--- src/rtl/word_link_pkg.sv ---
// Shared definitions for the bootloader word link (transmitter and receiver sides).
// Holds the link FSM encoding, default timing parameters and the address width.
package word_link_pkg;

    localparam int DEFAULT_WORD_WIDTH = 32;
    localparam int DEFAULT_CLK_DIV    = 4;
    localparam int DEFAULT_GAP_CYCLES = 8;
    localparam int ADDR_WIDTH         = 12;

    typedef enum logic [1:0] {
        ST_IDLE,
        ST_LOW,
        ST_HIGH,
        ST_GAP
    } link_state_e;

    function automatic int max_int(input int a, input int b);
        return (a > b) ? a : b;
    endfunction

endpackage

--- src/rtl/link_phase_timer.sv ---
// Loadable down-counter timing the LOW, HIGH and GAP phases of the link.
// Loading value V makes expired assert V cycles later, so a phase of N cycles loads N-1.
module link_phase_timer #(
    parameter int WIDTH = 4
) (
    input  logic             clk,
    input  logic             reset,
    input  logic             load,
    input  logic [WIDTH-1:0] load_value,
    output logic             expired
);

    logic [WIDTH-1:0] count_q;
    logic [WIDTH-1:0] count_d;

    always_comb begin
        // NOTE: every combinational output gets a default first so no path leaves it unassigned (no latch).
        count_d = count_q;
        if (load) begin
            count_d = load_value;
        end else if (count_q != '0) begin
            count_d = count_q - WIDTH'(1);
        end
    end

    // NOTE: sequential state uses non-blocking assignments so all flops update together.
    always_ff @(posedge clk) begin
        if (reset) begin
            count_q <= '0;
        end else begin
            count_q <= count_d;
        end
    end

    assign expired = (count_q == '0);

endmodule

--- src/rtl/word_transmitter.sv ---
// Serial word transmitter: double-buffered 32-bit words shifted out MSB-first
// on a tx_clock/tx_data pair, gated by the receiver's ready line.
module word_transmitter
    import word_link_pkg::*;
#(
    parameter int WORD_WIDTH = DEFAULT_WORD_WIDTH,
    parameter int CLK_DIV    = DEFAULT_CLK_DIV,
    parameter int GAP_CYCLES = DEFAULT_GAP_CYCLES
) (
    input  logic                  clk,
    input  logic                  reset,
    input  logic [WORD_WIDTH-1:0] in_data,
    input  logic                  in_valid,
    output logic                  in_ready,
    input  logic                  peer_ready,
    output logic                  tx_clock,
    output logic                  tx_data,
    output logic                  busy,
    output logic                  word_done,
    output logic                  abort,
    output logic [ADDR_WIDTH-1:0] words_sent
);

    localparam int TIMER_W   = $clog2(max_int(CLK_DIV, GAP_CYCLES) + 1);
    localparam int BIT_CNT_W = (WORD_WIDTH > 1) ? $clog2(WORD_WIDTH) : 1;

    localparam logic [TIMER_W-1:0]   PHASE_LOAD = TIMER_W'(CLK_DIV - 1);
    localparam logic [TIMER_W-1:0]   GAP_LOAD   = TIMER_W'(GAP_CYCLES - 1);
    localparam logic [BIT_CNT_W-1:0] LAST_BIT   = BIT_CNT_W'(WORD_WIDTH - 1);

    link_state_e             state_q,      state_d;
    logic [WORD_WIDTH-1:0]   hold_q,       hold_d;
    logic                    hold_full_q,  hold_full_d;
    logic [WORD_WIDTH-1:0]   shift_q,      shift_d;
    logic [BIT_CNT_W-1:0]    bit_cnt_q,    bit_cnt_d;
    logic                    tx_clock_q,   tx_clock_d;
    logic                    tx_data_q,    tx_data_d;
    logic                    in_ready_q,   in_ready_d;
    logic                    busy_q,       busy_d;
    logic                    word_done_q,  word_done_d;
    logic                    abort_q,      abort_d;
    logic [ADDR_WIDTH-1:0]   words_sent_q, words_sent_d;

    logic                    accept;
    logic                    load_word;
    logic [WORD_WIDTH-1:0]   shifted;
    logic                    timer_load;
    logic [TIMER_W-1:0]      timer_value;
    logic                    timer_expired;

    link_phase_timer #(
        .WIDTH (TIMER_W)
    ) u_phase_timer (
        .clk        (clk),
        .reset      (reset),
        .load       (timer_load),
        .load_value (timer_value),
        .expired    (timer_expired)
    );

    always_comb begin
        state_d      = state_q;
        shift_d      = shift_q;
        bit_cnt_d    = bit_cnt_q;
        tx_clock_d   = tx_clock_q;
        tx_data_d    = tx_data_q;
        word_done_d  = 1'b0;
        abort_d      = 1'b0;
        words_sent_d = words_sent_q;
        timer_load   = 1'b0;
        timer_value  = PHASE_LOAD;
        load_word    = 1'b0;
        accept       = in_valid && !hold_full_q;
        shifted      = shift_q << 1;

        case (state_q)
            ST_IDLE: begin
                if (hold_full_q && peer_ready) begin
                    load_word = 1'b1;
                end
            end
            ST_LOW, ST_HIGH: begin
                if (!peer_ready) begin
                    // Receiver went away mid-word: drop the word, keep whatever is queued.
                    state_d    = ST_IDLE;
                    tx_clock_d = 1'b0;
                    tx_data_d  = 1'b0;
                    shift_d    = '0;
                    abort_d    = 1'b1;
                end else if (timer_expired && state_q == ST_LOW) begin
                    state_d    = ST_HIGH;
                    tx_clock_d = 1'b1;
                    timer_load = 1'b1;
                end else if (timer_expired && bit_cnt_q != '0) begin
                    state_d    = ST_LOW;
                    tx_clock_d = 1'b0;
                    tx_data_d  = shifted[WORD_WIDTH-1];
                    shift_d    = shifted;
                    bit_cnt_d  = bit_cnt_q - BIT_CNT_W'(1);
                    timer_load = 1'b1;
                end else if (timer_expired) begin
                    state_d      = ST_GAP;
                    tx_clock_d   = 1'b0;
                    tx_data_d    = 1'b0;
                    word_done_d  = 1'b1;
                    words_sent_d = words_sent_q + ADDR_WIDTH'(1);
                    timer_load   = 1'b1;
                    timer_value  = GAP_LOAD;
                end
            end
            ST_GAP: begin
                if (timer_expired) begin
                    if (hold_full_q && peer_ready) begin
                        load_word = 1'b1;
                    end else begin
                        state_d = ST_IDLE;
                    end
                end
            end
            default: begin
                state_d = ST_IDLE;
            end
        endcase

        // Loading drives tx_data to the new MSB on the LOW entry edge.
        if (load_word) begin
            state_d     = ST_LOW;
            shift_d     = hold_q;
            bit_cnt_d   = LAST_BIT;
            tx_clock_d  = 1'b0;
            tx_data_d   = hold_q[WORD_WIDTH-1];
            timer_load  = 1'b1;
            timer_value = PHASE_LOAD;
        end

        hold_full_d = (hold_full_q && !load_word) || accept;
        if (accept) begin
            hold_d = in_data;
        end else if (load_word) begin
            hold_d = '0;
        end else begin
            hold_d = hold_q;
        end

        in_ready_d = !hold_full_d;
        busy_d     = (state_d != ST_IDLE);
    end

    always_ff @(posedge clk) begin
        if (reset) begin
            state_q      <= ST_IDLE;
            hold_q       <= '0;
            hold_full_q  <= 1'b0;
            shift_q      <= '0;
            bit_cnt_q    <= '0;
            tx_clock_q   <= 1'b0;
            tx_data_q    <= 1'b0;
            in_ready_q   <= 1'b1;
            busy_q       <= 1'b0;
            word_done_q  <= 1'b0;
            abort_q      <= 1'b0;
            words_sent_q <= '0;
        end else begin
            state_q      <= state_d;
            hold_q       <= hold_d;
            hold_full_q  <= hold_full_d;
            shift_q      <= shift_d;
            bit_cnt_q    <= bit_cnt_d;
            tx_clock_q   <= tx_clock_d;
            tx_data_q    <= tx_data_d;
            in_ready_q   <= in_ready_d;
            busy_q       <= busy_d;
            word_done_q  <= word_done_d;
            abort_q      <= abort_d;
            words_sent_q <= words_sent_d;
        end
    end

    assign in_ready   = in_ready_q;
    assign tx_clock   = tx_clock_q;
    assign tx_data    = tx_data_q;
    assign busy       = busy_q;
    assign word_done  = word_done_q;
    assign abort      = abort_q;
    assign words_sent = words_sent_q;

endmodule
--- config.mk ---
export PLATFORM = asap7
export DESIGN_NAME = word_transmitter
export DESIGN_NICKNAME = d
export VERILOG_FILES = /design/src/rtl/word_link_pkg.sv /design/src/rtl/link_phase_timer.sv /design/src/rtl/word_transmitter.sv
export SDC_FILE = /design/constraint.sdc
export NUM_CORES = 1
export LEC_CHECK = 0
export BUFFER_PORTS_ARGS = -buffer_cell BUFx2_ASAP7_75t_R
export CAP_MARGIN = 20
export CELL_PAD_IN_SITES_DETAIL_PLACEMENT = 1
export CELL_PAD_IN_SITES_GLOBAL_PLACEMENT = 2
export CORE_MARGIN = 2.5
export CORE_UTILIZATION = 42
export CORNER = TC
export CTS_BUF_LIST = BUFx4_ASAP7_75t_R
export DETAILED_ROUTE_END_ITERATION = 6
export GPL_ROUTABILITY_DRIVEN = 0
export PLACE_DENSITY_LB_ADDON = 0.1
export SLEW_MARGIN = 20
export SYNTH_ARGS = -nofsm -noshare
export SYNTH_HDL_FRONTEND = slang
export SYNTH_HIERARCHICAL = 1
export SYNTH_MINIMUM_KEEP_SIZE = 0
export SYNTH_SLANG_ARGS = --single-unit
--- constraint.sdc ---
# times in ps, capacitances in fF
create_clock -name clk -period 710 [get_ports clk]
set_input_delay 71 -clock clk [delete_from_list [all_inputs] [get_ports clk]]
set_output_delay 71 -clock clk [all_outputs]
set_load 2 [all_outputs]
--- asap7_excerpts/config.mk ---
# Excerpt of asap7/config.mk
# The design's config.mk overrides what is set with ?=.
export DONT_USE_CELLS          = *x1p*_ASAP7* *xp*_ASAP7*
export DONT_USE_CELLS          += SDF* ICG*
export IO_PLACER_H             ?= M4
export IO_PLACER_V             ?= M5
export PLACE_DENSITY ?= 0.60
export MIN_ROUTING_LAYER       ?= M2
export MIN_CLK_ROUTING_LAYER   ?= M4
export MAX_ROUTING_LAYER       ?= M7
--- asap7_excerpts/tech.lef ---
# Excerpt of asap7/lef/asap7_tech_1x_201209.lef
LAYER M1
  TYPE ROUTING ;
  DIRECTION VERTICAL ;
  PITCH 0.036 ;
  WIDTH 0.018 ;
END M1
LAYER M2
  TYPE ROUTING ;
  DIRECTION HORIZONTAL ;
  WIDTH 0.018 ;
  PITCH 0.045 0.036 ;
END M2
LAYER M3
  TYPE ROUTING ;
  DIRECTION VERTICAL ;
  PITCH 0.036 ;
  WIDTH 0.018 ;
END M3
LAYER M4
  TYPE ROUTING ;
  DIRECTION HORIZONTAL ;
  PITCH 0.048 ;
  WIDTH 0.024 ;
END M4
LAYER M5
  TYPE ROUTING ;
  DIRECTION VERTICAL ;
  PITCH 0.048 ;
  WIDTH 0.024 ;
END M5
LAYER M6
  TYPE ROUTING ;
  DIRECTION HORIZONTAL ;
  PITCH 0.064 ;
  WIDTH 0.032 ;
END M6
LAYER M7
  TYPE ROUTING ;
  DIRECTION VERTICAL ;
  PITCH 0.064 ;
  WIDTH 0.032 ;
  TYPE ROUTING ;
  DIRECTION VERTICAL ;
END M7
# Excerpt of asap7/lef/asap7sc7p5t_28_R_1x_220121a.lef
SITE asap7sc7p5t
  CLASS CORE ;
  SIZE 0.054 BY 0.270 ;
END asap7sc7p5t
--- asap7_excerpts/setRC.tcl ---
# Excerpt of asap7/setRC.tcl
# Resistance in kohm and capacitance in fF, per um of wire. Final timing uses extracted values instead.
set_layer_rc -layer M2 -resistance 4.62311E-02 -capacitance 1.84542E-01
set_layer_rc -layer M3 -resistance 3.63251E-02 -capacitance 1.53955E-01
set_layer_rc -layer M4 -resistance 2.03083E-02 -capacitance 1.89434E-01
set_layer_rc -layer M5 -resistance 1.93005E-02 -capacitance 1.71593E-01
set_layer_rc -layer M6 -resistance 1.18619E-02 -capacitance 1.76146E-01
set_layer_rc -layer M7 -resistance 1.25311E-02 -capacitance 1.47030E-01
set_wire_rc -signal -resistance 3.23151E-02 -capacitance 1.73323E-01
set_wire_rc -clock -resistance 5.13971E-02 -capacitance 1.44549E-01
--- asap7_excerpts/cells.lib ---
/* An excerpt, not the whole library; the values are those that the flow read. It holds, for a
   selection of cell families, the type with the most total area after synthesis (run 1). Some cells
   of the worst setup path after synthesis (run 1) are included. Delay tables are given for some
   arcs of that path, cut to the rows and columns near its slews and loads. Further tables are
   examples, with their first few index points only. Units and nominal conditions, the same in each
   file, are given once. Everything else is left out. */
/* asap7/lib/NLDM/asap7sc7p5t_AO_RVT_TT_nldm_211120.lib.gz */
library (asap7sc7p5t_AO_RVT_TT_nldm_211120) {
  delay_model : table_lookup;
  capacitive_load_unit (1,ff);
  leakage_power_unit : "1pW";
  time_unit : "1ps";
  voltage_unit : "1V";
  nom_temperature : 25;
  nom_voltage : 0.7;
  operating_conditions (PVT_0P7V_25C) {
    process : 1;
    temperature : 25;
    voltage : 0.7;
  }
  cell (AOI211x1_ASAP7_75t_R) {
    area : 0.17496;
    leakage_power () {
      value : 89.8689;
    }
    pin (Y) {
      direction : output;
      function : "(!A1 * !B * !C) + (!A2 * !B * !C)";
      max_capacitance : 46.08;
    }
    pin (A1) {
      direction : input;
      capacitance : 0.821352;
      rise_capacitance : 0.813361;
      fall_capacitance : 0.821352;
    }
    pin (A2) {
      direction : input;
      capacitance : 0.905058;
      rise_capacitance : 0.889274;
      fall_capacitance : 0.905058;
    }
    pin (B) {
      direction : input;
      capacitance : 0.880672;
      rise_capacitance : 0.866963;
      fall_capacitance : 0.880672;
    }
    pin (C) {
      direction : input;
      capacitance : 0.96419;
      rise_capacitance : 0.96419;
      fall_capacitance : 0.96351;
    }
  }
}
/* asap7/lib/NLDM/asap7sc7p5t_INVBUF_RVT_TT_nldm_220122.lib.gz */
library (asap7sc7p5t_INVBUF_RVT_TT_nldm_211120) {
  cell (INVx1_ASAP7_75t_R) {
    area : 0.04374;
    leakage_power () {
      value : 51.1588;
    }
    pin (Y) {
      direction : output;
      function : "!A";
      max_capacitance : 46.08;
    }
    pin (A) {
      direction : input;
      capacitance : 0.619928;
      rise_capacitance : 0.619928;
      fall_capacitance : 0.619647;
    }
  }
}
/* asap7/lib/NLDM/asap7sc7p5t_OA_RVT_TT_nldm_211120.lib.gz */
library (asap7sc7p5t_OA_RVT_TT_nldm_211120) {
  cell (OA211x2_ASAP7_75t_R) {
    area : 0.11664;
    leakage_power () {
      value : 158.446;
    }
    pin (Y) {
      direction : output;
      function : "(A1 * B * C) + (A2 * B * C)";
      max_capacitance : 92.16;
    }
    pin (A1) {
      direction : input;
      capacitance : 0.488092;
      rise_capacitance : 0.483123;
      fall_capacitance : 0.488092;
    }
    pin (A2) {
      direction : input;
      capacitance : 0.516908;
      rise_capacitance : 0.516651;
      fall_capacitance : 0.516908;
    }
    pin (B) {
      direction : input;
      capacitance : 0.393812;
      rise_capacitance : 0.393812;
      fall_capacitance : 0.387549;
    }
    pin (C) {
      direction : input;
      capacitance : 0.404454;
      rise_capacitance : 0.404454;
      fall_capacitance : 0.395856;
    }
  }
}
/* asap7/lib/NLDM/asap7sc7p5t_SEQ_RVT_TT_nldm_220123.lib */
library (asap7sc7p5t_SEQ_RVT_TT_nldm_220123) {
  lu_table_template (delay_template_7x7) {
    variable_1 : input_net_transition;
    variable_2 : total_output_net_capacitance;
  }
  power_lut_template (passive_power_template_7x1) {
    variable_1 : input_transition_time;
  }
  cell (DFFHQNx1_ASAP7_75t_R) {
    area : 0.2916;
    leakage_power () {
      value : 229.737;
    }
    pin (QN) {
      direction : output;
      function : "IQN";
      max_capacitance : 46.08;
      timing () {
        related_pin : "CLK";
        timing_sense : non_unate;
        timing_type : rising_edge;
        cell_rise (delay_template_7x7) {
          index_1 ("5, 10");
          index_2 ("2.88, 5.76");
          values ( \
            "59.6949, 73.0025", \
            "61.4278, 74.7336" \
          );
        }
      }
    }
    pin (CLK) {
      direction : input;
      capacitance : 0.474736;
      rise_capacitance : 0.474467;
      fall_capacitance : 0.474736;
      internal_power () {
        when : "(!D * !QN)";
        fall_power (passive_power_template_7x1) {
          index_1 ("5, 10");
          values ( \
            "0.573837, 0.570405" \
          );
        }
      }
    }
    pin (D) {
      direction : input;
      capacitance : 0.558822;
      rise_capacitance : 0.558822;
      fall_capacitance : 0.555706;
    }
    ff (IQN,IQNN) {
      clocked_on : "CLK";
      next_state : "!D";
    }
  }
}
/* asap7/lib/NLDM/asap7sc7p5t_SIMPLE_RVT_TT_nldm_211120.lib.gz */
library (asap7sc7p5t_SIMPLE_RVT_TT_nldm_211120) {
  lu_table_template (delay_template_7x7_x1) {
    variable_1 : input_net_transition;
    variable_2 : total_output_net_capacitance;
  }
  cell (AND3x1_ASAP7_75t_R) {
    area : 0.08748;
    pin (Y) {
      direction : output;
      function : "(A * B * C)";
      max_capacitance : 46.08;
      timing () {
        related_pin : "C";
        timing_sense : positive_unate;
        timing_type : combinational;
        cell_rise (delay_template_7x7_x1) {
          index_1 ("10, 20");
          index_2 ("0.72, 1.44");
          values ( \
            "24.2844, 28.0267", \
            "26.0358, 29.7683" \
          );
        }
      }
    }
    pin (A) {
      direction : input;
      capacitance : 0.589755;
      rise_capacitance : 0.589102;
      fall_capacitance : 0.589755;
    }
    pin (B) {
      direction : input;
      capacitance : 0.553015;
      rise_capacitance : 0.553015;
      fall_capacitance : 0.541101;
    }
    pin (C) {
      direction : input;
      capacitance : 0.55229;
      rise_capacitance : 0.55229;
      fall_capacitance : 0.539277;
    }
  }
  cell (AND4x2_ASAP7_75t_R) {
    area : 0.11664;
    pin (Y) {
      direction : output;
      function : "(A * B * C * D)";
      max_capacitance : 92.16;
      timing () {
        related_pin : "C";
        timing_sense : positive_unate;
        timing_type : combinational;
        cell_rise (delay_template_7x7_x1) {
          index_1 ("40, 80");
          index_2 ("5.76, 11.52, 23.04");
          values ( \
            "54.1687, 67.2168, 90.9541", \
            "60.3749, 73.5749, 97.4174" \
          );
        }
      }
    }
    pin (A) {
      direction : input;
      capacitance : 0.594102;
      rise_capacitance : 0.593134;
      fall_capacitance : 0.594102;
    }
    pin (B) {
      direction : input;
      capacitance : 0.551155;
      rise_capacitance : 0.551155;
      fall_capacitance : 0.540222;
    }
    pin (C) {
      direction : input;
      capacitance : 0.548683;
      rise_capacitance : 0.548683;
      fall_capacitance : 0.536434;
    }
    pin (D) {
      direction : input;
      capacitance : 0.565816;
      rise_capacitance : 0.565816;
      fall_capacitance : 0.553128;
    }
  }
  cell (NAND2x1_ASAP7_75t_R) {
    area : 0.08748;
    pin (Y) {
      direction : output;
      function : "(!A) + (!B)";
      max_capacitance : 46.08;
      timing () {
        related_pin : "B";
        timing_sense : negative_unate;
        timing_type : combinational;
        cell_rise (delay_template_7x7_x1) {
          index_1 ("20, 40");
          index_2 ("0.72, 1.44");
          values ( \
            "13.3084, 16.7799", \
            "17.7759, 22.5123" \
          );
        }
      }
    }
    pin (A) {
      direction : input;
      capacitance : 0.990183;
      rise_capacitance : 0.990183;
      fall_capacitance : 0.953971;
    }
    pin (B) {
      direction : input;
      capacitance : 0.990331;
      rise_capacitance : 0.988843;
      fall_capacitance : 0.990331;
    }
  }
  cell (OR2x2_ASAP7_75t_R) {
    area : 0.08748;
    leakage_power () {
      value : 150.186;
    }
    pin (Y) {
      direction : output;
      function : "(A) + (B)";
      max_capacitance : 92.16;
    }
    pin (A) {
      direction : input;
      capacitance : 0.506717;
      rise_capacitance : 0.495458;
      fall_capacitance : 0.506717;
    }
    pin (B) {
      direction : input;
      capacitance : 0.520764;
      rise_capacitance : 0.520764;
      fall_capacitance : 0.519559;
    }
  }
  cell (OR5x1_ASAP7_75t_R) {
    area : 0.11664;
    pin (Y) {
      direction : output;
      function : "(A) + (B) + (C) + (D) + (E)";
      max_capacitance : 46.08;
      timing () {
        related_pin : "D";
        timing_sense : positive_unate;
        timing_type : combinational;
        cell_fall (delay_template_7x7_x1) {
          index_1 ("10, 20, 40, 80");
          index_2 ("1.44, 2.88");
          values ( \
            "50.3696, 57.6235", \
            "52.3726, 59.6515", \
            "55.9351, 63.1926", \
            "61.5112, 68.937" \
          );
        }
      }
      timing () {
        related_pin : "E";
        timing_sense : positive_unate;
        timing_type : combinational;
        cell_fall (delay_template_7x7_x1) {
          index_1 ("5, 10, 20");
          index_2 ("2.88, 5.76, 11.52");
          values ( \
            "57.2298, 69.0952, 89.6148", \
            "58.3369, 70.1981, 90.7104", \
            "60.2208, 72.0801, 92.6114" \
          );
        }
      }
    }
    pin (A) {
      direction : input;
      capacitance : 0.516661;
      rise_capacitance : 0.516661;
      fall_capacitance : 0.515297;
    }
    pin (B) {
      direction : input;
      capacitance : 0.469667;
      rise_capacitance : 0.458156;
      fall_capacitance : 0.469667;
    }
    pin (C) {
      direction : input;
      capacitance : 0.468006;
      rise_capacitance : 0.456165;
      fall_capacitance : 0.468006;
    }
    pin (D) {
      direction : input;
      capacitance : 0.468636;
      rise_capacitance : 0.457041;
      fall_capacitance : 0.468636;
    }
    pin (E) {
      direction : input;
      capacitance : 0.505944;
      rise_capacitance : 0.493509;
      fall_capacitance : 0.505944;
    }
  }
}
### The excerpt's cells in the synthesized netlist (run 1)

Cells by type
* DFFHQNx1: count 93, area 27.119 µm²
* AOI211x1: count 31, area 5.424 µm²
* OA211x2: count 34, area 3.966 µm²
* OR2x2: count 35, area 3.062 µm²
* INVx1: count 64, area 2.799 µm²
* NAND2x1: count 13, area 1.137 µm²
* AND3x1: count 12, area 1.050 µm²
* OR5x1: count 3, area 0.350 µm²
* AND4x2: count 2, area 0.233 µm²
* types not in the excerpt (30): count 181, area 19.683 µm²
* all cells: count 468, area 64.823 µm²

### Slew, load and delay along the worst setup path after synthesis (run 1)

Ideal clock, no wire load.

* kind: reg-to-reg
* clock arrival at the launching flip-flop: 0.0 ps

Arcs
* DFFHQNx1: pins CLK -> QN, edge in and out rise -> rise, input slew 0.0 ps, load 4.20 fF, cell delay 64.1 ps
* AND4x2: pins C -> Y, edge in and out rise -> rise, input slew 48.0 ps, load 6.90 fF, cell delay 58.0 ps
* NAND2x2: pins B -> Y, edge in and out rise -> fall, input slew 40.9 ps, load 2.14 fF, cell delay 15.1 ps
* OR5x1: pins E -> Y, edge in and out fall -> fall, input slew 17.5 ps, load 4.17 fF, cell delay 65.0 ps
* OR5x1: pins D -> Y, edge in and out fall -> fall, input slew 39.8 ps, load 1.53 fF, cell delay 56.4 ps
* NAND2x1: pins B -> Y, edge in and out fall -> rise, input slew 22.4 ps, load 0.55 fF, cell delay 13.0 ps
* AND3x1: pins C -> Y, edge in and out rise -> rise, input slew 16.9 ps, load 0.56 fF, cell delay 24.7 ps

* arrival: 296.2 ps
* data required time: 689.6 ps
* slack: 393.4 ps

==> reports/results.tsv, run 1 <==
stage	metric	value	unit
clocking	Num CTS Buffers	9	
status	status	completed	
power	leakage component of the power	58.17	nW
floorplanning	initial core utilization	43.14	%
timing	portion of the clock cycle consumed by the worst path in the final layout	56.30	%
drt	remaining antenna violation count	0	
worst_setup_path	required arrival time at the worst endpoint	760	ps
clocking	number of buffers added for setup after CTS	0	
clocking	root buffer cell	BUFx4_ASAP7_75t_R	
clocking	clock input transition at the sequential cells of the worst setup and hold paths	29	ps
global_routing	Overflow after GRT	0	
clocking	CTS tree	done	
timing	actual slew at the worst max-slew pin	219.2	ps
logic_synthesis	netlist area before placement	64.82	um^2
logic_synthesis	synthesized-area fraction occupied by xor and xnor cells	2.497	%
worst_setup_path	nature of the critical path endpoint	flip-flop	
worst_setup_path	Setup crit end	shift_q[23]	
drt	M3 Wirelength	545	um
logic_synthesis	area fraction in compound gates after synthesis	31.33	%
timing	unrepaired setup endpoints after global routing	no	
timing	minimum clock period	399.8	ps
global_routing	first-pass GRT wire length	2033	um
logic_synthesis	Cells after Synth	468	
clocking	depth of the CTS H-tree	3	
power	IR Drop Worst-Case VDD	1.046	mV
drt	M4 WL post-DR	100	um
logic_synthesis	flop and latch count out of synthesis	93	
layout	number of diodes	0	
layout	proportion of layout cells with a drive suffix above 1	35.11	%
worst_setup_path	highest net fanout along the worst path	33	
global_routing	all-layer global routing usage	5.104	%
timing	fin. max-slew vios	0	
drt	routed via count divided by cell count	6.856	
worst_setup_path	CP Launch Point	state_q[0]	
drt	mean routed wirelength per cell	2.089	um
placement	Final HPWL DP	844.9	um
clocking	total number of clock tree sinks	93	
logic_synthesis	main combinational cell family by area after synthesis	compound AO/OA/AOI/OAI gates	
floorplanning	number of primary I/O pins	54	
timing	maximum clock frequency	2502	MHz
logic_synthesis	sequential fraction of the synthesis area	41.84	%
worst_setup_path	startpoint of the lowest-slack register-to-register path	state_q[0]	
timing	Fin. Hold Viols	0	
placement	# port buffers	53	
layout	area of combinational cells with multiple inputs	31.57	um^2
worst_setup_path	register-to-register setup slack	310	ps
timing	Min Hold Slack	23.07	ps
layout	final net count	538	
clocking	quantity of hold-fixing buffers added after cts	0	
worst_setup_path	Worst Path Class, Setup	reg -> reg	
floorplanning	area of the die	303.6	um^2
worst_setup_path	data arrival at the endpoint of the critical path	449	ps
worst_setup_path	endpoint of the worst-slack reg-to-reg timing path	shift_q[23]	
clocking	Clock Path Buffers	2	
global_routing	pin count of the biggest net entering global routing	44	
power	Pwr Density	4714	nW/um^2
drt	violation count after the first detailed-route iteration	102	
layout	Register Area	27.12	um^2
drt	Post-route DRC	0	
drt	overall routed net length	1247	um
power	Pwr Total	330.7	uW
logic_synthesis	Yosys top cell area share	41.84	%
worst_setup_path	depth of the most critical reg-to-reg path	6	
logic_synthesis	adder and majority gate portion of the synthesized area	0	%
logic_synthesis	predominant post-synthesis flop cell	DFFHQNx1_ASAP7_75t_R	
floorplanning	standard cell core area	150.2	um^2
logic_synthesis	synth warn	33	
layout	Final Util	46.69	%
layout	count of filler cells inserted in the layout	969	
timing	Setup Total Neg Slack	0	ps
logic_synthesis	top cell type by total area after synthesis	DFFHQNx1_ASAP7_75t_R	
timing	relative max-transition margin	31.49	%
floorplanning	Placement Rows	45	
floorplanning	die width	17.42	um
logic_synthesis	list of most frequent post-synthesis cells	DFFHQNx1_ASAP7_75t_R, INVx1_ASAP7_75t_R, AO21x1_ASAP7_75t_R, OR2x2_ASAP7_75t_R, OA211x2_ASAP7_75t_R	
timing	Setup violations, final	0	
min_path	path category of the worst min-delay check	in -> reg	
logic_synthesis	Distinct cells, synth	39	
drt	via count	4093	
drt	WL M2	556	um
drt	first-pass iteration count of the detailed router	2	
floorplanning	Vert. Die Dim	17.42	um
clocking	post-cts repair resize count	0	
logic_synthesis	share of async-settable or async-resettable flops after synthesis	0	%
flow_run	number of max-capacitance violations reported	0	
layout	layout-stage area growth over the synthesis result	8.209	%
global_routing	via count of the first global-routing pass	4085	
timing	clock tree skew after final layout	4.282	ps
clocking	worst skew pair latency	66	ps
logic_synthesis	synth top area cells	DFFHQNx1_ASAP7_75t_R, AOI211x1_ASAP7_75t_R, AO22x1_ASAP7_75t_R, OA211x2_ASAP7_75t_R, AO21x1_ASAP7_75t_R	
logic_synthesis	post-synthesis share of cell area spent on and, or, nand and nor gates	14.87	%
worst_setup_path	Worst Setup Start Kind	flip-flop	
logic_synthesis	mean post-synth cell area	0.1385	um^2
logic_synthesis	most used standard cell by instance count after synthesis	DFFHQNx1_ASAP7_75t_R	
logic make-up (layout without fill, tap and decap cells):
group,count (synthesis),after routing
other,2,3
AND/OR/NAND/NOR,100,100
buffers and inverters,102,140
AO/OA/AOI/OAI,161,161
XOR/XNOR,10,10
flip-flops,93,93
metal layers:
| metal | GRT usage [%] | part of all wire (%) |
|---|---|---|
| M3 | 9.166 | 44 |
| M6 | 0 | 0 |
| M7 | 0 | 0 |
| M4 | 2.389 | 8.0 |
| M2 | 11.55 | 45 |
| M5 | 1.887 | 3.5 |
power by group:
group / switching [mW] / internal, mW / leakage, nW / total (mW)
Clock: 0.0548 / 0.0267 / 1.61 / 0.0815
Combinational: 0.0341 / 0.0317 / 35.8 / 0.0658
Sequential: 0.00998 / 0.173 / 20.7 / 0.183
Total: 0.0989 / 0.232 / 58.2 / 0.331
how the worst min path moves through the flow:
| stage | endpoint | slack, ps | cells past startpoint | startpoint |
|---|---|---|---|---|
| after floorplan | shift_q[27] | 55 | 1 | shift_q[27] |
| after global placement | shift_q[1] | 57 | 1 | shift_q[1] |
| after detailed placement | shift_q[29] | 57 | 1 | shift_q[29] |
| after CTS | hold_q[4] | 20 | 2 | in_data[4] |
| after global routing | hold_q[8] | 17 | 2 | in_data[8] |
| final | hold_q[31] | 23 | 2 | in_data[31] |
worst max-delay path: stages (launching register included):
cell,delay [ps]
DFFHQNx1_ASAP7_75t_R,95
AND2x2_ASAP7_75t_R,41
AO21x1_ASAP7_75t_R,29
BUFx3_ASAP7_75t_R,47
AO221x2_ASAP7_75t_R,81
OA211x2_ASAP7_75t_R,61
AOI211x1_ASAP7_75t_R,16
sequential cells by signal (all words and copies together) (netlist names), 2 cells and up:
register / cells
bit_cnt_q: 5
state_q: 2
hold_q: 32
words_sent: 12
u_phase_timer/count_q: 4
shift_q: 31
layout by cell type, fill, tap and decap left out, drive strengths merged, types with 12 or more instances in the layout:
cell and instances:
INV 73, OR2 35, AO21 39, AO22 33, AOI211 31, BUF 67, DFFHQN 93, OA211 34
NAND2 14, AND3 12, AND2 12
metrics by stage:
step / instances / instance area, um^2 / setup slack [ps]
2_1_floorplan: 469 / 64.87 / 393.4
3_3_place_gp: 580 / 68.57 / 281.7
3_5_place_dp: 580 / 68.57 / 279.6
4_1_cts: 596 / 70.00 / 304.3
5_1_grt: 597 / 70.14 / 296.7
6_report: 597 / 70.14 / 310.2
layout make-up:
cell class | count | area share (%)
well taps | 90 | 3.741
clock buffers | 9 | 1.309
inverters | 66 | 4.157
multi-input cells | 271 | 45.00
tie cells | 3 | 0.1871
flip-flops and latches | 93 | 38.66
repair buffers | 58 | 6.215
clock inverters | 7 | 0.7275
Note: power is estimated with default switching activity, not from simulation.
==> run 2: changes to the inputs <==
CORE_UTILIZATION = 41   (was 42)
clock period = 380 ps   (was 710 ps; I/O delays follow)
==> run 2 against run 1 <==
  * Combinational power increased by 100%
  * First-iteration DRC count decreased by 6.9%
  * Die area increased by 1.7%
  * Core utilization increased by 1.5 points
  * Sequential cell count unchanged
==> reports/results.tsv, run 2 (synthesis gave the netlist of run 1 again) <==
stage	metric	value	unit
status	status	completed	
floorplanning	initial core utilization	42.59	%
power	Pwr Density	8527	nW/um^2
placement	placement-stage worst setup slack	44.34	ps
layout	final net count	580	
timing	actual slew at the worst max-slew pin	200.0	ps
drt	mean routed wirelength per cell	2.042	um
floorplanning	Placement Rows	45	
clocking	number of buffers added for setup after CTS	0	
power	leakage component of the power	61.91	nW
clocking	post-cts repair resize count	0	
worst_setup_path	data arrival at the endpoint of the critical path	395	ps
clocking	quantity of hold-fixing buffers added after cts	33	
drt	overall routed net length	1305	um
flow_run	number of max-capacitance violations reported	0	
power	power share of the sequential group	54.6	%
timing	Setup Total Neg Slack	0	ps
placement	Final HPWL DP	896.9	um
layout	post-route design area	73.40	um^2
clocking	Num CTS Buffers	9	
clocking	worst skew pair latency	66	ps
global_routing	pin count of the biggest net entering global routing	40	
worst_setup_path	nature of the critical path endpoint	flip-flop	
power	Pwr Total	625.8	uW
power	net load switching power	185.8	uW
floorplanning	area of the die	308.8	um^2
drt	routed via count divided by cell count	6.700	
global_routing	first-pass GRT wire length	2101	um
floorplanning	number of primary I/O pins	54	
worst_setup_path	highest net fanout along the worst path	17	
layout	proportion of layout cells with a drive suffix above 1	40.07	%
floorplanning	standard cell core area	152.2	um^2
clocking	clock input transition at the sequential cells of the worst setup and hold paths	29	ps
layout	Final Util	48.22	%
timing	maximum clock frequency	2889	MHz
timing	fin worst setup slack	33.91	ps
clocking	total number of clock tree sinks	93	
layout	leading cell type in the layout, fill and taps excluded	DFFHQNx1_ASAP7_75t_R	
drt	via count	4281	
power	portion of total power attributed to combinational logic	21.1	%
layout	commonest cells after routing, fill and taps aside	DFFHQNx1_ASAP7_75t_R, BUFx2_ASAP7_75t_R, INVx1_ASAP7_75t_R, AO21x1_ASAP7_75t_R, OR2x2_ASAP7_75t_R	
floorplanning	die width	17.57	um
layout	count of non-filler cells in the finished layout	639	
timing	Fin. Hold Viols	0	
timing	clock tree skew after final layout	4.914	ps
global_routing	Overflow after GRT	0	
global_routing	via count of the first global-routing pass	4260	
layout	max reg flops	32	
layout	layout-stage area growth over the synthesis result	13.22	%
power	IR Drop Worst-Case VDD	2.186	mV
timing	unrepaired setup endpoints after global routing	no	
worst_setup_path	Worst Setup Start Kind	flip-flop	
drt	Post-route DRC	0	
power	Clock Power Share	24.2	%
placement	# port buffers	53	
timing	fin. max-slew vios	0	
drt	violation count after the first detailed-route iteration	95	
power	P_int	439.9	uW
drt	first-pass iteration count of the detailed router	4	
timing	minimum clock period	346.1	ps
clocking	Clock Path Buffers	2	
timing	Setup violations, final	0	
placement	placed inst area	69.47	um^2
worst_setup_path	slowest cell on the critical path	DFFHQNx1_ASAP7_75t_R	
global_routing	all-layer global routing usage	5.248	%
layout	number of diodes	0	
worst_setup_path	Worst Path Class, Setup	reg -> reg	
clocking	depth of the CTS H-tree	3	
layout	count of filler cells inserted in the layout	1003	
drt	remaining antenna violation count	0	
power	switching part of the total power	29.69	%
clocking	root buffer cell	BUFx4_ASAP7_75t_R	
min_path	path category of the worst min-delay check	in -> reg	
floorplanning	Vert. Die Dim	17.57	um
worst_setup_path	Critical Path, Cell by Cell	AND4x2, AO21x1, NAND2x1, BUFx6f, OA211x2, AOI211x1	
timing	portion of the clock cycle consumed by the worst path in the final layout	91.08	%
layout	Most flops, register	hold_q	
timing	Min Hold Slack	5.808	ps
clocking	CTS tree	done	
worst_setup_path	slowest cell delay on critical path	76	ps
timing	relative max-transition margin	37.48	%
worst_setup_path	required arrival time at the worst endpoint	429	ps
placement	cell count after placement	589	
==> run 2: cell type report <==
cell class	count	area, um^2	area share, %
multi-input combinational	271	31.57	43.01
clock inverter	7	0.5249	0.7151
timing repair buffer	100	7.596	10.35
tap	90	2.624	3.576
clock buffer	9	0.9185	1.251
tie	3	0.1312	0.1788
sequential	93	27.12	36.95
inverter	66	2.916	3.973
==> run 2: power by group through the flow <==
| stage | sequential (mW) | combinational, mW | clock (mW) |
|---|---|---|---|
| CTS | 0.342 | 0.133 | 0.156 |
| finish | 0.342 | 0.132 | 0.152 |
| global placement | 0.355 | 0.126 | 0 |
| detailed placement | 0.355 | 0.127 | 0 |
| floorplan | 0.351 | 0.114 | 0 |
| global route | 0.344 | 0.140 | 0.164 |
==> run 2: path summary, 6_finish.rpt <==
check,to,slack (ps),start,cells after the start
setup / recovery,tx_data,34,u_phase_timer/count_q[0],6
hold / removal,hold_q[24],6,in_data[24],3
setup reg to reg,tx_data,34,u_phase_timer/count_q[0],6
hold reg to reg,shift_q[15],57,shift_q[15],1
==> run 2: metal layers <==
metal	track usage [%]	wire [um]	vias to the layer above	part of all wire (%)
M3	9.851	593	130	45
M5	2.097	53	0	4.1
M6	0	0	0	0
M2	11.83	580	2340	44
M1	-	-	1772	-
M4	1.833	77	39	5.9
M7	0	0	-	0
==> run 2: critical path: cells and delay by family (launching register included) <==
family | cells | cell delay, ps
buf+inv | 1 | 40
simple gates | 2 | 107
compound gates | 3 | 99
flops | 1 | 76
==> run 3: changes to the inputs <==
BUFFER_PORTS_ARGS = -buffer_cell BUFx4_ASAP7_75t_R   (was -buffer_cell BUFx2_ASAP7_75t_R)
RECOVER_POWER = 100   (was unset)
SETUP_SLACK_MARGIN = 10.0   (was unset)
==> run 3 against run 2 <==
  * Cell count decreased by 0.31%
  * Core utilization is 0.63 points higher
  * Clock skew decreased by 0.59 ps
  * Cell area up 1.3%
  * Register-to-register slack got worse by 12 ps
  * Wire length increased by 1.2%
  * Power is 1.4% higher
  * Maximum frequency fell by 3.3%
  * Combinational power is essentially flat
  * Largest power group unchanged
==> reports/results.tsv, run 3 (synthesis gave the netlist of run 1 again) <==
stage	metric	value	unit
flow_run	number of max-capacitance violations reported	0	
clocking	worst skew pair latency	67	ps
layout	Final Util	48.85	%
global_routing	via count of the first global-routing pass	4234	
worst_setup_path	startpoint of the lowest-slack register-to-register path	u_phase_timer/count_q[0]	
worst_setup_path	highest net fanout along the worst path	32	
timing	maximum clock frequency	2795	MHz
layout	count of non-filler cells in the finished layout	637	
power	net load switching power	181.2	uW
drt	remaining antenna violation count	0	
timing	Setup violations, final	0	
min_path	worst hold stages	2	
worst_setup_path	data arrival at the endpoint of the critical path	419	ps
floorplanning	standard cell core area	152.2	um^2
power	Pwr Density	8532	nW/um^2
timing	portion of the clock cycle consumed by the worst path in the final layout	94.15	%
drt	Post-route DRC	0	
timing	Setup Total Neg Slack	0	ps
power	portion of total power attributed to combinational logic	21.1	%
layout	layout-stage area growth over the synthesis result	14.71	%
timing	fin. max-slew vios	0	
timing	minimum clock period	357.8	ps
worst_setup_path	endpoint of the worst-slack reg-to-reg timing path	hold_q[13]	
placement	# port buffers	53	
layout	final net count	578	
power	Clock Power Share	25.0	%
min_path	start point of the worst hold path	reset	
drt	mean routed wirelength per cell	2.074	um
worst_setup_path	nature of the critical path endpoint	flip-flop	
layout	count of filler cells inserted in the layout	1001	
timing	fin worst setup slack	22.24	ps
layout	commonest cells after routing, fill and taps aside	DFFHQNx1_ASAP7_75t_R, BUFx4_ASAP7_75t_R, INVx1_ASAP7_75t_R, AO21x1_ASAP7_75t_R, BUFx2_ASAP7_75t_R	
power	switching part of the total power	28.57	%
min_path	Hold Path End	u_phase_timer/count_q[3]	
floorplanning	Placement Rows	45	
global_routing	pin count of the biggest net entering global routing	34	
clocking	Num CTS Buffers	9	
floorplanning	area of the die	308.8	um^2
timing	Min Hold Slack	2.656	ps
power	P_int	453.1	uW
global_routing	all-layer global routing usage	5.318	%
floorplanning	number of primary I/O pins	54	
clocking	post-cts repair resize count	0	
clocking	clock input transition at the sequential cells of the worst setup and hold paths	26	ps
floorplanning	die width	17.57	um
worst_setup_path	Worst Setup Start Kind	flip-flop	
layout	max reg flops	32	
placement	placement-stage worst setup slack	33.23	ps
clocking	CTS tree	done	
worst_setup_path	depth of the most critical reg-to-reg path	6	
drt	first-pass iteration count of the detailed router	4	
layout	proportion of layout cells with a drive suffix above 1	39.12	%
timing	relative max-transition margin	39.48	%
clocking	depth of the CTS H-tree	3	
layout	number of diodes	0	
floorplanning	initial core utilization	42.59	%
placement	cell count after placement	588	
worst_setup_path	required arrival time at the worst endpoint	442	ps
clocking	root buffer cell	BUFx4_ASAP7_75t_R	
floorplanning	Vert. Die Dim	17.57	um
power	power share of the sequential group	54.0	%
layout	Most flops, register	hold_q	
timing	clock tree skew after final layout	4.322	ps
min_path	path category of the worst min-delay check	in -> reg	
drt	overall routed net length	1321	um
placement	Final HPWL DP	893.5	um
layout	leading cell type in the layout, fill and taps excluded	DFFHQNx1_ASAP7_75t_R	
drt	via count	4298	
status	status	completed	
power	IR Drop Worst-Case VDD	2.399	mV
timing	Fin. Hold Viols	0	
clocking	Clock Path Buffers	2	
power	leakage component of the power	64.59	nW
timing	actual slew at the worst max-slew pin	193.7	ps
worst_setup_path	register-to-register setup slack	22	ps
timing	unrepaired setup endpoints after global routing	no	
clocking	total number of clock tree sinks	93	
drt	routed via count divided by cell count	6.747	
drt	violation count after the first detailed-route iteration	100	
global_routing	first-pass GRT wire length	2114	um
global_routing	Overflow after GRT	0	
worst_setup_path	Worst Path Class, Setup	reg -> reg	
clocking	number of buffers added for setup after CTS	0	
run 3: worst max-delay path, cell delays in order, from the launching register on:
cell	delay (ps)
DFFHQNx1_ASAP7_75t_R	75
AND4x2_ASAP7_75t_R	60
AO21x1_ASAP7_75t_R	60
AO21x1_ASAP7_75t_R	39
AOI21x1_ASAP7_75t_R	11
BUFx2_ASAP7_75t_R	49
AO22x1_ASAP7_75t_R	46
run 3: how the worst max path moves through the flow:
stage,start,to,slack [ps],cells after the start
2_1_floorplan,u_phase_timer/count_q[0],words_sent[6],63,6
3_3_place_gp,u_phase_timer/count_q[0],shift_q[3],40,5
3_5_place_dp,u_phase_timer/count_q[0],shift_q[2],33,5
4_1_cts,u_phase_timer/count_q[0],shift_q[16],27,5
5_1_grt,u_phase_timer/count_q[0],hold_q[13],11,6
6_report,u_phase_timer/count_q[0],hold_q[13],22,6
run 3: stage by stage:
stage	total power [mW]	instance area (um^2)
after global placement	0.4835	70.82
final	0.6344	74.36
after CTS	0.6408	74.68
after detailed placement	0.4846	70.82
after global routing	0.6570	74.36
after floorplan	0.4652	64.87
run 3: per-layer routing:
layer  global-route usage, %  vias to the layer above  wire, um
M1                         -                     1773         -
M2                     12.41                     2330       576
M3                     9.705                      160       602
M4                     1.948                       35        97
M5                     1.912                        0        45
M6                         0                        0         0
M7                         0                        -         0
run 3: power groups by stage:
| stage | sequential (mW) | combinational (mW) | clock [mW] |
|---|---|---|---|
| after global placement | 0.355 | 0.129 | 0 |
| after global routing | 0.344 | 0.142 | 0.171 |
| after floorplan | 0.351 | 0.114 | 0 |
| after detailed placement | 0.355 | 0.130 | 0 |
| after CTS | 0.343 | 0.136 | 0.163 |
| final | 0.342 | 0.134 | 0.158 |
run 3: area by class of cell:
class,count,area [um^2],area share [%]
Multi-Input combinational cell,272,31.30,42.10
Clock buffer,12,1.225,1.647
Tie cell,3,0.1312,0.1765
Clock inverter,4,0.3062,0.4118
Inverter,66,2.916,3.922
Tap cell,90,2.624,3.529
Sequential cell,93,27.12,36.47
Timing Repair Buffer,97,8.733,11.75
run 3: what timing repair did:
item	4_1_cts	5_1_grt
hold buffers	32	0
endpoints found under the hold margin	32	0
setup endpoints to repair	0	18
